### src/rtl/ex_stage_pkg.sv
`default_nettype none
// ============================================================================
//  Module      : ex_stage_pkg
//  Description : Bus widths, ALU operation codes, result-class codes and
//                divider state encoding shared by the execute stage.
//  Revision    : 1.0  initial release
// ============================================================================
package ex_stage_pkg;

    localparam int REG_W      = 32;
    localparam int REG_ADDR_W = 5;
    localparam int ALUOP_W    = 8;
    localparam int ALUTYPE_W  = 3;

    // Operation codes
    localparam logic [ALUOP_W-1:0] EXE_NOP_OP   = 8'h00;
    localparam logic [ALUOP_W-1:0] EXE_AND_OP   = 8'h24;
    localparam logic [ALUOP_W-1:0] EXE_OR_OP    = 8'h25;
    localparam logic [ALUOP_W-1:0] EXE_XOR_OP   = 8'h26;
    localparam logic [ALUOP_W-1:0] EXE_NOR_OP   = 8'h27;
    localparam logic [ALUOP_W-1:0] EXE_SLL_OP   = 8'h7C;
    localparam logic [ALUOP_W-1:0] EXE_SRL_OP   = 8'h02;
    localparam logic [ALUOP_W-1:0] EXE_SRA_OP   = 8'h03;
    localparam logic [ALUOP_W-1:0] EXE_ADD_OP   = 8'h20;
    localparam logic [ALUOP_W-1:0] EXE_ADDU_OP  = 8'h21;
    localparam logic [ALUOP_W-1:0] EXE_SUB_OP   = 8'h22;
    localparam logic [ALUOP_W-1:0] EXE_SUBU_OP  = 8'h23;
    localparam logic [ALUOP_W-1:0] EXE_SLT_OP   = 8'h2A;
    localparam logic [ALUOP_W-1:0] EXE_SLTU_OP  = 8'h2B;
    localparam logic [ALUOP_W-1:0] EXE_MULT_OP  = 8'h18;
    localparam logic [ALUOP_W-1:0] EXE_MULTU_OP = 8'h19;
    localparam logic [ALUOP_W-1:0] EXE_DIV_OP   = 8'h1A;
    localparam logic [ALUOP_W-1:0] EXE_DIVU_OP  = 8'h1B;
    localparam logic [ALUOP_W-1:0] EXE_MFHI_OP  = 8'h10;
    localparam logic [ALUOP_W-1:0] EXE_MTHI_OP  = 8'h11;
    localparam logic [ALUOP_W-1:0] EXE_MFLO_OP  = 8'h12;
    localparam logic [ALUOP_W-1:0] EXE_MTLO_OP  = 8'h13;

    // Result classes selecting the GPR write data
    localparam logic [ALUTYPE_W-1:0] EXE_RES_NOP   = 3'd0;
    localparam logic [ALUTYPE_W-1:0] EXE_RES_LOGIC = 3'd1;
    localparam logic [ALUTYPE_W-1:0] EXE_RES_SHIFT = 3'd2;
    localparam logic [ALUTYPE_W-1:0] EXE_RES_ARITH = 3'd3;
    localparam logic [ALUTYPE_W-1:0] EXE_RES_MOVE  = 3'd4;

    // Divider states
    typedef enum logic [1:0] {
        DIV_IDLE = 2'd0,
        DIV_CALC = 2'd1,
        DIV_ZERO = 2'd2,
        DIV_END  = 2'd3
    } div_state_t;

    // Magnitude of a two's-complement value when en is set, raw value otherwise
    function automatic logic [REG_W-1:0] abs32(input logic [REG_W-1:0] v, input logic en);
        return (en && v[REG_W-1]) ? (~v + 32'd1) : v;
    endfunction

endpackage
`default_nettype wire

### src/rtl/ex_stage_div_unit.sv
`default_nettype none
// ============================================================================
//  Module      : ex_stage_div_unit
//  Description : Iterative radix-2 restoring divider (div_unit) with
//                signed/unsigned operand handling and annul support.
//  Revision    : 1.0  initial release
// ============================================================================
module ex_stage_div_unit
    import ex_stage_pkg::*;
#(
    parameter int DIV_CYCLES = 32
) (
    input  logic             clk,
    input  logic             rst,
    input  logic             start,
    input  logic             signed_div,
    input  logic             annul,
    input  logic [REG_W-1:0] op_a,
    input  logic [REG_W-1:0] op_b,
    output logic             busy,
    output logic             done,
    output logic [REG_W-1:0] quotient,
    output logic [REG_W-1:0] remainder
);

    localparam int CNT_W = $clog2(DIV_CYCLES);
    localparam logic [CNT_W-1:0] C_LAST_CNT = CNT_W'(DIV_CYCLES - 1);

    div_state_t         r_state;
    div_state_t         w_next;
    logic [CNT_W-1:0]   r_cnt;
    logic [64:0]        r_shift;      // {partial remainder[64:32], quotient/dividend[31:0]}
    logic [REG_W-1:0]   r_divisor;
    logic               r_neg_q;
    logic               r_neg_r;
    logic [33:0]        w_diff;
    logic [64:0]        w_step;

    // One restoring step: trial-subtract divisor from the shifted partial remainder
    always_comb begin
        w_diff = r_shift[64:31] - {2'b00, r_divisor};
        if (w_diff[33]) begin
            w_step = {r_shift[63:0], 1'b0};
        end else begin
            w_step = {w_diff[32:0], r_shift[30:0], 1'b1};
        end
    end

    // Next-state and handshake outputs
    always_comb begin
        w_next = r_state;
        busy   = 1'b0;
        done   = 1'b0;
        case (r_state)
            DIV_IDLE: begin
                if (start && !annul) begin
                    busy   = 1'b1;
                    w_next = (op_b == '0) ? DIV_ZERO : DIV_CALC;
                end
            end
            DIV_CALC: begin
                busy = 1'b1;
                if (annul) begin
                    w_next = DIV_IDLE;
                end else if (r_cnt == C_LAST_CNT) begin
                    w_next = DIV_END;
                end
            end
            DIV_ZERO: begin
                busy   = 1'b1;
                w_next = annul ? DIV_IDLE : DIV_END;
            end
            DIV_END: begin
                done   = 1'b1;
                w_next = DIV_IDLE;
            end
            default: w_next = DIV_IDLE;
        endcase
    end

    // State register, operand capture and iteration datapath
    always_ff @(posedge clk or posedge rst) begin
        if (rst) begin
            r_state   <= DIV_IDLE;
            r_cnt     <= '0;
            r_shift   <= '0;
            r_divisor <= '0;
            r_neg_q   <= 1'b0;
            r_neg_r   <= 1'b0;
        end else begin
            r_state <= w_next;
            case (r_state)
                DIV_IDLE: begin
                    if (start && !annul) begin
                        r_shift   <= {33'd0, abs32(op_a, signed_div)};
                        r_divisor <= abs32(op_b, signed_div);
                        r_neg_q   <= signed_div & (op_a[REG_W-1] ^ op_b[REG_W-1]);
                        r_neg_r   <= signed_div & op_a[REG_W-1];
                        r_cnt     <= '0;
                    end
                end
                DIV_CALC: begin
                    if (!annul) begin
                        r_shift <= w_step;
                        r_cnt   <= r_cnt + CNT_W'(1);
                    end
                end
                DIV_ZERO: begin
                    r_shift <= '0;
                    r_neg_q <= 1'b0;
                    r_neg_r <= 1'b0;
                end
                default: ;
            endcase
        end
    end

    // Quotient negated on differing signs; remainder follows the dividend sign
    assign quotient  = r_neg_q ? (~r_shift[31:0] + 32'd1)  : r_shift[31:0];
    assign remainder = r_neg_r ? (~r_shift[63:32] + 32'd1) : r_shift[63:32];

endmodule
`default_nettype wire

### src/rtl/ex_stage.sv
`default_nettype none
// ============================================================================
//  Module      : ex_stage
//  Description : Execute stage: logic/shift/arith/move, single-cycle
//                multiply, iterative divide with pipeline stall request.
//  Revision    : 1.0  initial release
// ============================================================================
module ex_stage
    import ex_stage_pkg::*;
#(
    parameter int DIV_CYCLES = 32
) (
    input  logic                  clk,
    input  logic                  rst,
    input  logic [ALUOP_W-1:0]    aluop_i,
    input  logic [ALUTYPE_W-1:0]  aluoptype_i,
    input  logic [REG_W-1:0]      reg1_data_i,
    input  logic [REG_W-1:0]      reg2_data_i,
    input  logic                  wreg_i,
    input  logic [REG_ADDR_W-1:0] rd_addr_i,
    input  logic [REG_W-1:0]      hi_i,
    input  logic [REG_W-1:0]      lo_i,
    input  logic                  flush_i,
    output logic                  wreg_o,
    output logic [REG_ADDR_W-1:0] rd_addr_o,
    output logic [REG_W-1:0]      wdata_o,
    output logic                  whilo_o,
    output logic [REG_W-1:0]      hi_o,
    output logic [REG_W-1:0]      lo_o,
    output logic                  stallreq_o
);

    logic             w_is_mult;
    logic             w_is_div;
    logic             w_is_mt;
    logic             w_sub;
    logic [REG_W-1:0] w_sum;
    logic [REG_W-1:0] w_result;
    logic [63:0]      w_mul_a;
    logic [63:0]      w_mul_b;
    logic [63:0]      w_prod;
    logic             w_div_busy;
    logic             w_div_done;
    logic [REG_W-1:0] w_quot;
    logic [REG_W-1:0] w_rem;

    assign w_is_mult = (aluop_i == EXE_MULT_OP) || (aluop_i == EXE_MULTU_OP);
    assign w_is_div  = (aluop_i == EXE_DIV_OP)  || (aluop_i == EXE_DIVU_OP);
    assign w_is_mt   = (aluop_i == EXE_MTHI_OP) || (aluop_i == EXE_MTLO_OP);
    assign w_sub     = (aluop_i == EXE_SUB_OP)  || (aluop_i == EXE_SUBU_OP);
    assign w_sum     = reg1_data_i + (w_sub ? (~reg2_data_i + 32'd1) : reg2_data_i);

    // Sign-extending to 64 bits makes the low 64 product bits right for MULT as well as MULTU
    assign w_mul_a = {{32{reg1_data_i[31] & (aluop_i == EXE_MULT_OP)}}, reg1_data_i};
    assign w_mul_b = {{32{reg2_data_i[31] & (aluop_i == EXE_MULT_OP)}}, reg2_data_i};
    assign w_prod  = w_mul_a * w_mul_b;

    ex_stage_div_unit #(
        .DIV_CYCLES (DIV_CYCLES)
    ) u_div_unit (
        .clk        (clk),
        .rst        (rst),
        .start      (w_is_div),
        .signed_div (aluop_i == EXE_DIV_OP),
        .annul      (flush_i),
        .op_a       (reg1_data_i),
        .op_b       (reg2_data_i),
        .busy       (w_div_busy),
        .done       (w_div_done),
        .quotient   (w_quot),
        .remainder  (w_rem)
    );

    // GPR write data selected by result class
    always_comb begin
        w_result = '0;
        case (aluoptype_i)
            EXE_RES_LOGIC: begin
                case (aluop_i)
                    EXE_AND_OP: w_result = reg1_data_i & reg2_data_i;
                    EXE_OR_OP:  w_result = reg1_data_i | reg2_data_i;
                    EXE_XOR_OP: w_result = reg1_data_i ^ reg2_data_i;
                    EXE_NOR_OP: w_result = ~(reg1_data_i | reg2_data_i);
                    default:    w_result = '0;
                endcase
            end
            EXE_RES_SHIFT: begin
                case (aluop_i)
                    EXE_SLL_OP: w_result = reg1_data_i << reg2_data_i[4:0];
                    EXE_SRL_OP: w_result = reg1_data_i >> reg2_data_i[4:0];
                    EXE_SRA_OP: w_result = $signed(reg1_data_i) >>> reg2_data_i[4:0];
                    default:    w_result = '0;
                endcase
            end
            EXE_RES_ARITH: begin
                case (aluop_i)
                    EXE_ADD_OP, EXE_ADDU_OP,
                    EXE_SUB_OP, EXE_SUBU_OP: w_result = w_sum;
                    EXE_SLT_OP:  w_result = ($signed(reg1_data_i) < $signed(reg2_data_i)) ? 32'd1 : 32'd0;
                    EXE_SLTU_OP: w_result = (reg1_data_i < reg2_data_i) ? 32'd1 : 32'd0;
                    default:     w_result = '0;
                endcase
            end
            EXE_RES_MOVE: begin
                case (aluop_i)
                    EXE_MFHI_OP: w_result = hi_i;
                    EXE_MFLO_OP: w_result = lo_i;
                    default:     w_result = '0;
                endcase
            end
            default: w_result = '0;
        endcase
    end

    // Writeback bundle and stall request; reset and flush silence everything
    always_comb begin
        wreg_o     = 1'b0;
        rd_addr_o  = '0;
        wdata_o    = '0;
        whilo_o    = 1'b0;
        hi_o       = '0;
        lo_o       = '0;
        stallreq_o = 1'b0;
        if (!rst && !flush_i) begin
            wdata_o    = w_result;
            stallreq_o = w_div_busy;
            if (!(w_is_mult || w_is_div || w_is_mt)) begin
                wreg_o    = wreg_i;
                rd_addr_o = rd_addr_i;
            end
            if (w_is_mult) begin
                whilo_o = 1'b1;
                hi_o    = w_prod[63:32];
                lo_o    = w_prod[31:0];
            end else if (w_is_div && w_div_done) begin
                whilo_o = 1'b1;
                hi_o    = w_rem;
                lo_o    = w_quot;
            end else if (aluop_i == EXE_MTHI_OP) begin
                whilo_o = 1'b1;
                hi_o    = reg1_data_i;
                lo_o    = lo_i;
            end else if (aluop_i == EXE_MTLO_OP) begin
                whilo_o = 1'b1;
                hi_o    = hi_i;
                lo_o    = reg1_data_i;
            end
        end
    end

endmodule
`default_nettype wire
### config.mk
export PLATFORM = ihp-sg13g2
export DESIGN_NAME = ex_stage
export DESIGN_NICKNAME = d
export VERILOG_FILES = /design/src/rtl/ex_stage_pkg.sv /design/src/rtl/ex_stage_div_unit.sv /design/src/rtl/ex_stage.sv
export SDC_FILE = /design/constraint.sdc
export NUM_CORES = 2
export LEC_CHECK = 0
export ABC_AREA = 1
export BUFFER_PORTS_ARGS = -buffer_cell sg13g2_buf_2
export CAP_MARGIN = 20
export CORE_MARGIN = 20
export CORE_UTILIZATION = 55
export CTS_BUF_LIST = sg13g2_buf_16
export DETAILED_ROUTE_END_ITERATION = 6
export HOLD_SLACK_MARGIN = 0.03
export PLACE_DENSITY_LB_ADDON = 0.05
export SKIP_CTS_REPAIR_TIMING = 1
export SLEW_MARGIN = 40
export SYNTH_ARGS = -nofsm -noshare
export SYNTH_HDL_FRONTEND = slang
export SYNTH_HIERARCHICAL = 1
export SYNTH_SLANG_ARGS = --single-unit
### constraint.sdc
create_clock -name clk -period 7.8 [get_ports clk]
set_input_delay 0.39 -clock clk [delete_from_list [all_inputs] [get_ports clk]]
set_output_delay 0.39 -clock clk [all_outputs]
set_load 0.01 [all_outputs]
==> results.sh <==
export IMPL_track_usage_pct=18.4
export IMPL_well_tap_count=0
export IMPL_drt_iter0_drc=6420
export IMPL_grt_pass1_vias=67600
export IMPL_grt_max_degree=17
export IMPL_wl_per_cell_um=31.3
export IMPL_synth_compound_area_share_pct=19.4
export IMPL_yosysWarnings=4
export IMPL_nets=11718
export IMPL_setup_violations=0
export IMPL_startpoint_type="input pin"
export IMPL_antenna_found_initial=6
export IMPL_mostFrequentLayoutCells="nand2_1, xor2_1, inv_1"
export IMPL_nFillCells=12924
export IMPL_synth_cell_type_count=37
export IMPL_worstPathRequired_ns=7.41
export IMPL_area_growth_pct=0.616
export IMPL_clock_sinks=106
export IMPL_relSlewSlack_pct=61.0
export IMPL_maxSlewViolCount=0
export IMPL_cts_buffers=17
export IMPL_cts_tree="built"
export IMPL_crit_fanout=8
export IMPL_tns_ns=0
export IMPL_max_freq_mhz=146
export IMPL_seq_area_um2=5190
export IMPL_drc_errors=0
export IMPL_netlist_instances=11265
export IMPL_synth_area_per_cell_um2=10.1
export IMPL_yosys_register_bits=106
export IMPL_vias=74714
export IMPL_path_buf_inv=7
export IMPL_cts_clk_slew_worst_paths_ns=0.03
export IMPL_rows=119
export IMPL_critPathSlowestCell="buf_1"
export IMPL_ys_flop_type="dfrbpq_1"
export IMPL_synth_comb_area_leader="simple AND/OR/NAND/NOR gates"
export IMPL_crit_arrival_ns=6.47
export IMPL_initial_core_util_pct=55.5
export IMPL_insertion_delay_ns=0.23
export IMPL_worstSetupPathType="in2out"
export IMPL_ys_seq_area_share_pct=4.59
export IMPL_hp_class="reg2reg"
export IMPL_grt_pass1_wl_um=512000
export IMPL_grt_overflow=0
export IMPL_drv_fanout=2
export IMPL_gp_congestion=0.633
export IMPL_synth_mux_area_share_pct=0.433
export IMPL_max_slew_worst_pin_slew_ns=0.978
export IMPL_timing_hold_violations_final=0
export IMPL_drtPass1Iterations=6
export IMPL_cts_root_buf="buf_16"
export IMPL_end_kind="output pin"
export IMPL_core_region_area_um2=204000
export IMPL_dp_hpwl_um=317000
export IMPL_antenna_left=0
export IMPL_fp_dieArea_um2=244000
export IMPL_io_buffers=251
export IMPL_min_period_over_period_pct=88.0
export IMPL_wl_um=362000
export IMPL_viasPerCell=6.45
export IMPL_pin_count=252
export IMPL_die_h_um=494
export IMPL_rsz0062_at_grt="false"
export IMPL_crit_family="XOR/XNOR gates"
export IMPL_layout_commonest_cell="nand2_1"
export IMPL_synth_simple_area_share_pct=35.0
export IMPL_cts_buffer_depth=2
export IMPL_status="finished, violations left"
export IMPL_skew_ns=0.0107
export IMPL_dieWidth_um=494
export IMPL_syn_cell_area_um2=113000
export IMPL_htreeDepth=4
export IMPL_multi_input_area_um2=94100
export IMPL_crit_top_cell="nand2_2"
export IMPL_synth_net_count=11413
export IMPL_max_stage_delay_ns=0.39
export IMPL_failed_checks="fanout limit"
export IMPL_synth_xor_area_share_pct=28.3
export IMPL_period_minus_slack_ns=6.86
export IMPL_drive_gt1_share_pct=5.39
export IMPL_cap_violations=0
==> per-stage QoR <==
step	util [%]	std cells	instance area [µm²]	hold WS (ns)	worst slack, ns
3_3_place_gp	55.5	11551	113000	0.271	1.10
5_1_grt	55.9	11575	114000	0.303	0.386
2_1_floorplan	-	11265	113000	0.261	2.31
3_5_place_dp	55.5	11551	113000	0.280	1.06
4_1_cts	55.9	11574	114000	0.289	1.03
6_report	55.9	11576	114000	0.291	0.937
==> synth_stat cells, types with 25 or more instances <==
cell type	instances	area, µm²
dfrbpq_1	106	5190
nand4_1	25	272
nand3_1	401	3640
a21o_1	241	3060
a22oi_1	204	2210
nor2_1	1030	7480
nor2_2	64	697
xor2_1	1189	17300
a21oi_1	1077	9770
nor3_1	55	499
buf_2	110	998
xnor2_1	1015	14700
and2_1	292	2650
buf_1	315	2290
nand2_2	159	1730
a221oi_1	105	1520
nand3b_1	75	953
nor2b_1	248	2250
buf_8	55	1300
o21ai_1	567	5140
nand2b_1	437	3960
mux2_1	27	490
nand2_1	2039	14800
buf_4	103	1500
inv_2	52	377
inv_1	1172	6380
==> logic make-up (layout without fill, tap and decap cells) <==
kind of cell | Yosys count | after routing
compound gates | 2211 | 2211
xor+xnor | 2204 | 2204
buf+inv | 1836 | 2145
flops | 106 | 106
mux | 27 | 27
other cells | 0 | 2
simple gates | 4881 | 4881
==> flip-flops by register name, indices dropped and copies added (netlist names) <==
name	flops
u_div_unit/r_state	2
u_div_unit/r_divisor	32
u_div_unit/r_cnt	5
u_div_unit/r_neg_r	1
u_div_unit/r_shift	65
u_div_unit/r_neg_q	1
==> final cells by class <==
class	instances	share of cell area (%)
multi-input combinational	9323	82.6
timing repair buffer	892	6.15
inverter	1230	5.99
sequential	106	4.56
clock buffer	17	0.677
clock inverter	6	0.0287
antenna	2	0.00956
==> routing by layer <==
| metal | share of wire (%) | global-route usage, % | routed length (µm) |
|---|---|---|---|
| Metal5 | 1.6 | 0.751 | 5910 |
| Metal2 | 44 | 41.6 | 158000 |
| Metal3 | 43 | 29.2 | 155000 |
| Metal4 | 12 | 3.49 | 43500 |
==> worst min-delay path: stages (launching register included) <==
cell and delay (ns):
dfrbpq_1 0.18, nand2_1 0.04, nand2_1 0.04
==> worst paths after layout <==
path | start | end | slack (ns) | cells after the start
setup / recovery | reg2_data_i[13] | hi_o[30] | 0.94 | 58
hold / removal | u_div_unit/r_shift[59] | u_div_unit/r_shift[59] | 0.29 | 2
setup reg to reg | u_div_unit/r_shift[32] | u_div_unit/r_shift[0] | 3.72 | 41
hold reg to reg | u_div_unit/r_shift[59] | u_div_unit/r_shift[59] | 0.29 | 2
max in group asynchronous | rst | u_div_unit/r_shift[41] | 6.17 | 5
min in group asynchronous | rst | u_div_unit/r_divisor[1] | 0.75 | 2
Power is left out: the tool's default activity adds up to more than one toggle a clock period on the data nets, which glitch-free logic cannot reach.
